==> config.mk <==
export PLATFORM = ihp-sg13g2
export DESIGN_NAME = udp_packet_builder_flat
export DESIGN_NICKNAME = d
export VERILOG_FILES = /design/src/rtl/udp_pkg.sv /design/src/rtl/udp_packet_builder_if.sv /design/src/rtl/udp_tx_out_reg.sv /design/src/rtl/udp_packet_builder.sv /design/src/flat_wrapper.sv
export SDC_FILE = /design/constraint.sdc
export NUM_CORES = 1
export LEC_CHECK = 0
export BUFFER_PORTS_ARGS = -buffer_cell sg13g2_buf_1
export CAP_MARGIN = 20
export CORE_ASPECT_RATIO = 1.4
export CORE_MARGIN = 24
export CORE_UTILIZATION = 45
export CTS_BUF_LIST = sg13g2_buf_16
export CTS_CLUSTER_SIZE = 5
export DETAILED_ROUTE_END_ITERATION = 10
export PLACE_DENSITY_LB_ADDON = 0.25
export SYNTH_ARGS = -nofsm -noshare
export SYNTH_HDL_FRONTEND = slang
export SYNTH_SLANG_ARGS = --single-unit
==> constraint.sdc <==
create_clock -name clk -period 2.9 [get_ports clk]
set_input_delay 0.29 -clock clk [delete_from_list [all_inputs] [get_ports clk]]
set_output_delay 0.29 -clock clk [all_outputs]
set_load 0.1 [all_outputs]
==> src/rtl/udp_pkg.sv <==
// Shared UDP definitions used by the packet builder and the parser.
package udp_pkg;

  localparam int UDP_HDR_BYTES = 8;

  typedef struct packed {
    logic [15:0] src_port;
    logic [15:0] dst_port;
    logic [15:0] length;
    logic [15:0] checksum;
  } udp_hdr_t;

  typedef enum logic [1:0] {
    ST_IDLE,
    ST_HEADER,
    ST_PAYLOAD,
    ST_DRAIN
  } bld_state_t;

  // Header byte i on the wire (big-endian, byte 0 = src_port[15:8]).
  function automatic logic [7:0] hdr_byte(udp_hdr_t h, logic [2:0] i);
    logic [63:0] f;
    f = h;
    f = f << {i, 3'b000};
    return f[63:56];
  endfunction

endpackage

==> src/rtl/udp_packet_builder_if.sv <==
// Payload-in and packet-out byte streams of the UDP packet builder.
interface udp_packet_builder_if;
  logic [7:0] payload_data_in;
  logic       payload_valid_in;
  logic       payload_last_in;
  logic       payload_ready_out;
  logic [7:0] data_out;
  logic       data_valid_out;
  logic       data_last_out;
  logic       data_ready_in;

  modport master (
    input  payload_data_in, payload_valid_in, payload_last_in, data_ready_in,
    output payload_ready_out, data_out, data_valid_out, data_last_out
  );

  modport slave (
    output payload_data_in, payload_valid_in, payload_last_in, data_ready_in,
    input  payload_ready_out, data_out, data_valid_out, data_last_out
  );
endinterface

==> src/rtl/udp_tx_out_reg.sv <==
// Single-entry output register: loads when empty or drained this cycle,
// otherwise holds data/last stable while downstream stalls.
module udp_tx_out_reg (
  input  logic       clk,
  input  logic       rst_n,
  input  logic       load_valid,
  input  logic [7:0] load_data,
  input  logic       load_last,
  input  logic       ready,
  output logic       free,
  output logic [7:0] data,
  output logic       valid,
  output logic       last
);

  assign free = !valid || ready;

  always_ff @(posedge clk or negedge rst_n) begin
    if (!rst_n) begin
      valid <= 1'b0;
      data  <= 8'h00;
      last  <= 1'b0;
    end else if (free) begin
      valid <= load_valid;
      if (load_valid) begin
        data <= load_data;
        last <= load_last;
      end
    end
  end

endmodule

==> src/rtl/udp_packet_builder.sv <==
// UDP packet builder: 8-byte header then payload as one valid/ready byte stream.
// Optional UDP_BUILDER_LEN_CHECK_EN checks payload_last_in against payload_len.
module udp_packet_builder
  import udp_pkg::*;
#(
  parameter int MAX_PAYLOAD = 1472
) (
  input  logic                 clk,
  input  logic                 rst_n,
  input  logic                 start,
  input  logic [15:0]          src_port,
  input  logic [15:0]          dst_port,
  input  logic [15:0]          payload_len,
  udp_packet_builder_if.master bus,
  output logic                 busy,
  output logic                 done,
  output logic                 len_err
);

  localparam logic [15:0] MAX_LEN  = 16'(MAX_PAYLOAD);
  localparam logic [15:0] HDR_LAST = 16'(UDP_HDR_BYTES - 1);

  bld_state_t  state, nxt;
  udp_hdr_t    hdr, hdr_n;
  logic [15:0] plen, plen_n;
  logic [15:0] idx, idx_n;
  logic        fin, fin_n;
  logic        len_err_n;
  logic        free, ld_v, ld_l, pr;
  logic [7:0]  ld_d;
  logic        hs_last, pay_last;
`ifdef UDP_BUILDER_LEN_CHECK_EN
  logic        pad, pad_n;
  logic        drained, drained_n;
`else
  logic        unused_last;
  assign unused_last = bus.payload_last_in;
`endif

  // fin: the final byte is in the output register, waiting for its handshake.
  assign hs_last  = bus.data_valid_out && bus.data_ready_in && bus.data_last_out;
  assign pay_last = (idx == plen - 16'd1);
  assign busy     = (state != ST_IDLE);
  assign bus.payload_ready_out = pr;

  always_comb begin
    nxt       = state;
    hdr_n     = hdr;
    plen_n    = plen;
    idx_n     = idx;
    fin_n     = fin && !hs_last;
    len_err_n = 1'b0;
    ld_v      = 1'b0;
    ld_d      = 8'h00;
    ld_l      = 1'b0;
    pr        = 1'b0;
`ifdef UDP_BUILDER_LEN_CHECK_EN
    pad_n     = pad;
    drained_n = drained;
`endif
    unique case (state)
      ST_IDLE: begin
        if (start) begin
          if (payload_len > MAX_LEN) begin
            len_err_n = 1'b1;
          end else begin
            hdr_n  = '{src_port, dst_port, payload_len + 16'd8, 16'h0000};
            plen_n = payload_len;
            idx_n  = 16'd0;
            fin_n  = 1'b0;
`ifdef UDP_BUILDER_LEN_CHECK_EN
            pad_n  = 1'b0;
`endif
            nxt    = ST_HEADER;
          end
        end
      end
      ST_HEADER: begin
        if (!fin && free) begin
          ld_v = 1'b1;
          ld_d = hdr_byte(hdr, idx[2:0]);
          ld_l = (idx == HDR_LAST) && (plen == 16'd0);
          if (idx == HDR_LAST) begin
            idx_n = 16'd0;
            if (plen == 16'd0) fin_n = 1'b1;
            else               nxt   = ST_PAYLOAD;
          end else begin
            idx_n = idx + 16'd1;
          end
        end
        if (fin && hs_last) nxt = ST_IDLE;
      end
      ST_PAYLOAD: begin
`ifdef UDP_BUILDER_LEN_CHECK_EN
        pr = !fin && !pad && free;
`else
        pr = !fin && free;
`endif
        if (pr && bus.payload_valid_in) begin
          ld_v = 1'b1;
          ld_d = bus.payload_data_in;
          ld_l = pay_last;
          if (pay_last) fin_n = 1'b1;
          else          idx_n = idx + 16'd1;
`ifdef UDP_BUILDER_LEN_CHECK_EN
          if (pay_last && !bus.payload_last_in) begin
            len_err_n = 1'b1;
            drained_n = 1'b0;
            nxt       = ST_DRAIN;
          end else if (!pay_last && bus.payload_last_in) begin
            len_err_n = 1'b1;
            pad_n     = 1'b1;
          end
        end else if (pad && !fin && free) begin
          // upstream ended early: zero-fill to the advertised length
          ld_v = 1'b1;
          ld_l = pay_last;
          if (pay_last) fin_n = 1'b1;
          else          idx_n = idx + 16'd1;
`endif
        end
        if (fin && hs_last) nxt = ST_IDLE;
      end
`ifdef UDP_BUILDER_LEN_CHECK_EN
      ST_DRAIN: begin
        pr = !drained;
        if (pr && bus.payload_valid_in && bus.payload_last_in) drained_n = 1'b1;
        if (drained_n && !fin_n) nxt = ST_IDLE;
      end
`endif
      default: nxt = ST_IDLE;
    endcase
  end

  always_ff @(posedge clk or negedge rst_n) begin
    if (!rst_n) begin
      state   <= ST_IDLE;
      hdr     <= '0;
      plen    <= 16'd0;
      idx     <= 16'd0;
      fin     <= 1'b0;
      done    <= 1'b0;
      len_err <= 1'b0;
`ifdef UDP_BUILDER_LEN_CHECK_EN
      pad     <= 1'b0;
      drained <= 1'b0;
`endif
    end else begin
      state   <= nxt;
      hdr     <= hdr_n;
      plen    <= plen_n;
      idx     <= idx_n;
      fin     <= fin_n;
      done    <= hs_last;
      len_err <= len_err_n;
`ifdef UDP_BUILDER_LEN_CHECK_EN
      pad     <= pad_n;
      drained <= drained_n;
`endif
    end
  end

  udp_tx_out_reg u_out (
    .clk        (clk),
    .rst_n      (rst_n),
    .load_valid (ld_v),
    .load_data  (ld_d),
    .load_last  (ld_l),
    .ready      (bus.data_ready_in),
    .free       (free),
    .data       (bus.data_out),
    .valid      (bus.data_valid_out),
    .last       (bus.data_last_out)
  );

endmodule

==> src/flat_wrapper.sv <==
// flat-port wrapper written by rule: the top's interface ports become plain ports
module udp_packet_builder_flat import udp_pkg::*;
#(
  parameter int MAX_PAYLOAD = 1472
)
  (clk, rst_n, start, src_port, dst_port, payload_len, busy, done, len_err, bus_payload_data_in, bus_payload_valid_in, bus_payload_last_in, bus_data_ready_in, bus_payload_ready_out, bus_data_out, bus_data_valid_out, bus_data_last_out);
  udp_packet_builder_if bus_i ();
  input  logic clk;
  input  logic rst_n;
  input  logic start;
  input  logic [15:0] src_port;
  input  logic [15:0] dst_port;
  input  logic [15:0] payload_len;
  output logic busy;
  output logic done;
  output logic len_err;
  input wire logic [$bits(bus_i.payload_data_in)-1:0] bus_payload_data_in;
  input wire logic [$bits(bus_i.payload_valid_in)-1:0] bus_payload_valid_in;
  input wire logic [$bits(bus_i.payload_last_in)-1:0] bus_payload_last_in;
  input wire logic [$bits(bus_i.data_ready_in)-1:0] bus_data_ready_in;
  output wire logic [$bits(bus_i.payload_ready_out)-1:0] bus_payload_ready_out;
  output wire logic [$bits(bus_i.data_out)-1:0] bus_data_out;
  output wire logic [$bits(bus_i.data_valid_out)-1:0] bus_data_valid_out;
  output wire logic [$bits(bus_i.data_last_out)-1:0] bus_data_last_out;
  assign bus_i.payload_data_in = bus_payload_data_in;
  assign bus_i.payload_valid_in = bus_payload_valid_in;
  assign bus_i.payload_last_in = bus_payload_last_in;
  assign bus_i.data_ready_in = bus_data_ready_in;
  assign bus_payload_ready_out = bus_i.payload_ready_out;
  assign bus_data_out = bus_i.data_out;
  assign bus_data_valid_out = bus_i.data_valid_out;
  assign bus_data_last_out = bus_i.data_last_out;
  udp_packet_builder #(.MAX_PAYLOAD(MAX_PAYLOAD)) u_core (.clk(clk), .rst_n(rst_n), .start(start), .src_port(src_port), .dst_port(dst_port), .payload_len(payload_len), .bus(bus_i), .busy(busy), .done(done), .len_err(len_err));
endmodule
=== Word-level counts from Yosys, hierarchy flattened ===
Index checks and enable logic that the tools add are counted.

* Bits in registers: 95
* Input bits: 62
* Output and inout bits: 14
* Word-level logic and storage cells: 86

* $add $sub $neg: 3
* Order comparisons: 1
* Eq/ne operators: 13
* Shift operators: 1
* Multiplexer cells: 36
* Bitwise gates (word level): 1
* Reductions and logical operators: 19

{| class="wikitable"
|+ Operator list
! operator !! count
|-
| $mux W16 || 6
|-
| $shl A64 B6 Y64 || 1
|-
| $pmux W16 S3 || 1
|-
| $add A16 B1 Y16 const B || 1
|-
| $add A16 B4 Y16 const B || 1
|-
| $eq A16 B16 Y1 || 1
|-
| $eq A16 B3 Y1 const B || 1
|-
| $gt A16 B11 Y1 const B || 1
|-
| $logic_not A16 Y1 || 1
|-
| $mux W8 || 2
|-
| $pmux W8 S2 || 1
|-
| $sub A16 B1 Y16 const B || 1
|-
| $mux W1 || 15
|-
| $mux W2 || 7
|-
| $reduce_and A6 Y1 || 2
|-
| $logic_and A1 B1 Y1 || 7
|-
| $ne A2 B1 Y1 const B || 3
|-
| $ne A2 B2 Y1 const B || 3
|-
| $ne A3 B1 Y1 const B || 2
|-
| $pmux W2 S3 || 1
|-
| $pmux W1 S2 || 2
|-
| $logic_not A1 Y1 || 3
|-
| $ne A3 B3 Y1 const B || 1
|-
| $pmux W1 S3 || 1
|-
| 9 further kinds || 9
|}

=== Depth between registers and ports, before layout ===
* Depth in word-level cells: 8
* Depth in mapped cells: 13
* Depth with buffers taken out: 8

=== Hierarchy ===
Synthesis repeated with hierarchy kept, for this count alone.

* Cell total of the unflattened synthesis: 514
* Area total of the unflattened synthesis: 9448.9 um2

{| class="wikitable"
|+ Modules (own cells, without submodules)
! module !! instances !! cells an instance !! area an instance (um2) !! seq. area each (um2)
|-
| udp_packet_builder || 1 || 491 || 8737.7 || 4017.1
|-
| udp_tx_out_reg || 1 || 23 || 711.2 || 489.9
|}

=== Worst setup path before layout ===
No wires, ideal clock.

* Path type: register -> register
* From: register u_core.u_out.valid
* To: register u_core.idx[2]
* Setup time: 0.129 ns
* Data arrival time: 2.434 ns
* Data required time: 2.771 ns
* Setup slack: 0.337 ns
* Cell stages (with the launch flop): 12
* Buffers on the path: 3
* Clock period less this slack: 2.563 ns
* Path through: dfrbpq_1 > nor2b_1 > nor3_1 > nand2_1 > and2_1 > nand2_1 > o21ai_1 > buf_4 > or2_1 > buf_8 > buf_16 > o21ai_1

* Longest elaborated chain between the ends: 6
* Elaborated cells on any way between the ends: 7
* Classes of those cells: eq/ne: 2; reduce/logical: 5

{| class="wikitable"
|+ Ends and longest elaborated chain
! element !! line !! text
|-
| start, declared || udp_tx_out_reg.sv:12 || <nowiki>output logic valid,</nowiki>
|-
| start signal, assigned || udp_tx_out_reg.sv:24 || <nowiki>valid <= load_valid;</nowiki>
|-
| $logic_not A1 Y1 (*) || udp_tx_out_reg.sv:16 || <nowiki>assign free = !valid || ready;</nowiki>
|-
| $logic_or A1 B1 Y1 (*) || udp_tx_out_reg.sv:16 ||
|-
| $logic_and A1 B1 Y1 (*) || udp_packet_builder.sv:79, udp_packet_builder.sv:97 ||
|-
| $logic_and A1 B1 Y1 || udp_packet_builder.sv:99 || <nowiki>if (pr && bus.payload_valid_in) begin</nowiki>
|-
| $ne A2 B1 Y1 (no source line) || - ||
|-
| $reduce_and A6 Y1 (no source line) (*) || - ||
|-
| end signal, assigned || udp_packet_builder.sv:152 || <nowiki>idx <= idx_n;</nowiki>
|-
| end, declared || udp_packet_builder.sv:26 || <nowiki>logic [15:0] idx, idx_n;</nowiki>
|}

Mark *: on every way between the ends. The rest lies on a longest branch, timed or not.
A chain may end at the register's enable or synchronous reset.

=== Worst setup path in the final report ===
* From: register u_core.plen[1]
* To: register u_core.idx[6]

* Longest elaborated chain between the ends: 4

{| class="wikitable"
|+ Ends and longest elaborated chain
! element !! line !! text
|-
| start, declared || udp_packet_builder.sv:25 || <nowiki>logic [15:0] plen, plen_n;</nowiki>
|-
| start signal, assigned || udp_packet_builder.sv:151 || <nowiki>plen <= plen_n;</nowiki>
|-
| $sub A16 B1 Y16 || udp_packet_builder.sv:42 || <nowiki>assign pay_last = (idx == plen - 16'd1);</nowiki>
|-
| $eq A16 B16 Y1 || udp_packet_builder.sv:42 ||
|-
| $ne A2 B2 Y1 (no source line) || - ||
|-
| $reduce_and A6 Y1 (no source line) || - ||
|}

No other way between the ends.

==> load_flow_metrics.sql <==
INSERT INTO impl_metrics (metric_group, metric, value, unit) VALUES
('die', 'number_of_ports_placed_on_the_die_boundary', '76', ''),
('cts', 'cts.path.max_buffers', '2', ''),
('global_routing', 'grt_pass1_wl', '27.0', 'mm'),
('sta', 'worst_skew', '4.15', 'ps'),
('critical_path', 'crit_type', 'reg -> reg', ''),
('synthesis', 'synth-compound-area-share', '0.0977', ''),
('outcome', 'outcome', 'finished with violations', ''),
('cts', 'clockRootBuffer', 'buf_16', ''),
('layout', 'drive_gt1_frac', '0.0419', ''),
('synthesis', 'synth_comb_area_leader', 'simple AND/OR/NAND/NOR gates', ''),
('layout', 'design_area', '10200', 'sq um'),
('die', 'site_row_count', '43', ''),
('sta', 'slew_headroom', '0.819', ''),
('routing', 'routed_wirelength', '17.2', 'mm'),
('routing', 'drc', '0', ''),
('sta', 'final_hold_viol_count', '0', ''),
('cts', 'cts_resized', '0', ''),
('power_and_ir_drop', 'leakage', '0.637', 'uW'),
('critical_path', 'cp_data_required_time', '2990', 'ps'),
('layout', 'final_common_cell', 'buf_1', ''),
('critical_path', 'path_max_fanout', '8', ''),
('synthesis', 'cell_area_after_synthesis', '9000', 'sq um'),
('layout', 'post-route-util', '0.525', ''),
('power_and_ir_drop', 'vdd_drop_max', '4390', 'uV'),
('synthesis', 'synth_mux_area_frac', '0.149', ''),
('sta', 'slew_at_the_pin_with_the_worst_max_slew_slack', '453', 'ps'),
('sta', 'timing.setup.tns', '0', 'ps'),
('critical_path', 'timing.critical_path.max_delay_family', 'simple AND/OR/NAND/NOR gates', ''),
('critical_path', 'crit_path_top_delay_cell', 'nand3_1', ''),
('routing', 'topRoutingLayerUsed', 'Metal4', ''),
('sta', 'final-max-slew-violation-count', '0', ''),
('sta', 'final.period_utilization', '0.771', ''),
('synthesis', 'syn_inst', '477', ''),
('global_routing', 'grt-ovfl-total', '0', ''),
('sta', 'timing.final.setup_violations', '0', ''),
('critical_path', 'end_kind', 'flip-flop', ''),
('routing', 'dr_total_vias', '3743', ''),
('routing', 'viasPerCell', '6.53', ''),
('power_and_ir_drop', 'power', '4600', 'uW'),
('cts', 'cts_tree', 'built', ''),
('outcome', 'violations', 'fanout limit', ''),
('synthesis', 'yosys.area_share.simple', '0.164', ''),
('synthesis', 'synth.top_cell.area_share', '0.501', ''),
('critical_path', 'max_stage_delay', '320', 'ps'),
('routing', 'dr.pass1.iters', '4', ''),
('routing', 'route.layer.metal2.wl', '10.0', 'mm'),
('synthesis', 'synth_fp_nets', '539', ''),
('cts', 'tritoncts_sink_count', '92', ''),
('synthesis', 'synth-xor-area-share', '0.0323', ''),
('global_routing', 'grt_start_max_net_pins', '17', ''),
('worst_hold_path', 'min-delay-path-class', 'in -> reg', ''),
('layout', 'post_synthesis_to_final_layout_area_growth', '13.3', '%'),
('layout', 'n_antenna_cell', '0', ''),
('critical_path', 'path_cells', 'nor4_2 -> nand3_1 -> nor4_1 -> a221oi_1 -> or2_2 -> o21ai_1 -> buf_1 -> buf_1 -> o21ai_1 -> o21ai_1', ''),
('place', 'detailedPlacementHpwl', '14.0', 'mm'),
('critical_path', 'arrival', '2320', 'ps'),
('die', 'dieHeight', '215', 'um'),
('place', 'dp.cells', '552', ''),
('synthesis', 'synth_area_leader_cell', 'dfrbpq_1', ''),
('cts', 'tritoncts.num_buffers', '17', ''),
('routing', 'metal4RoutedLength', '849', 'um'),
('cts', 'cts.reportedPaths.clkPinSlew', '30', 'ps'),
('global_routing', 'grt_pass1_vias', '3924', ''),
('routing', 'final_antenna_net_count', '0', ''),
('die', 'initial_utilization', '0.463', ''),
('routing', 'wl_metal3', '6.38', 'mm'),
('layout', 'cell_count_final_fillers_out', '573', ''),
('critical_path', 'path_common_cell', 'o21ai_1', ''),
('synthesis', 'syn-mean-instance-area', '18.9', 'sq um'),
('sta', 'pins_over_their_fanout_limit', '1', ''),
('power_and_ir_drop', 'power_per_cell_area', '452', 'nW/um^2');
-- area by class of cell --
| class | instances | area, sq um |
|---|---|---|
| multi-input cells | 332 | 3980 |
| inverters | 11 | 59.9 |
| fillers | 1067 | 9230 |
| clock buffers | 17 | 771 |
| repair buffers | 117 | 855 |
| flip-flops and latches | 92 | 4510 |
| clock inverters | 4 | 21.8 |
-- through the flow --
stage                     setup slack (ps)  hold slack [ps]
after floorplan                        337              254
after global placement                 758              265
after detailed placement               658              266
after CTS                              647              227
after global routing                   454              222
final                                  663              246
-- synth_stat cells --
cell type  instances
buf_16             2
nand3_1           10
mux4_1             8
and2_1            19
and4_1             2
o21ai_1           54
nor2b_1            9
a221oi_1           4
nand2b_1          14
nand4_1            9
and3_1             2
buf_2              3
nand3b_1          10
mux2_1            57
nor2_1            23
or2_2              1
buf_4              2
or3_1              1
or4_1              2
nor4_1            12
nor3_1             9
xnor2_1           10
buf_1             32
a22oi_1           17
nor4_2             2
a21o_1             3
dfrbpq_1          92
a21oi_1           12
or2_1              6
xor2_1            10
nor2_2             1
buf_8              3
nand2_1           25
inv_1             11
-- sequential cells by signal, summed over array words and instances (netlist names) --
| name | cells |
|---|---|
| u_core.state | 2 |
| u_core.u_out.valid | 1 |
| u_core.hdr | 45 |
| u_core.u_out.data | 8 |
| u_core.fin | 1 |
| u_core.idx | 16 |
| u_core.u_out.last | 1 |
| u_core.plen | 16 |
| u_core.len_err | 1 |
| u_core.done | 1 |
-- path summary, 6_finish.rpt --
kind                                startpoint                   end  slack (ps)  cells after the start
min in group asynchronous                rst_n  u_core.u_out.data[7]         510                      2
worst max-delay path            u_core.plen[1]         u_core.idx[6]         660                     10
worst min-delay path                     start        u_core.len_err         250                      3
max in group asynchronous                rst_n        u_core.hdr[24]        1770                      5
worst max register to register  u_core.plen[1]         u_core.idx[6]         660                     10
worst min register to register  u_core.hdr[31]        u_core.hdr[31]         270                      1
-- logic make-up after synthesis --
logic type	after synthesis
mux	65
simple gates	157
compound gates	90
xor+xnor	20
flops	92
buf+inv	53
-- tightest hold or removal path, cell delays in order --
cell and delay (ps):
buf_1 60, inv_1 30, nor3_1 40
-- report_power, final --
| group | internal [uW] | total [uW] | switching (uW) |
|---|---|---|---|
| clock network | 849 | 1230 | 378 |
| registers | 2050 | 2180 | 123 |
| logic | 465 | 1200 | 736 |
| total | 3370 | 4600 | 1240 |
-- layer usage --
metal / GRT usage / up-vias
Metal2: 0.189 / 1687
Metal3: 0.0882 / 89
Metal1: - / 1967
Metal5: 0 / -
Metal4: 0.00455 / 0
(Power assumes the default switching activity.)
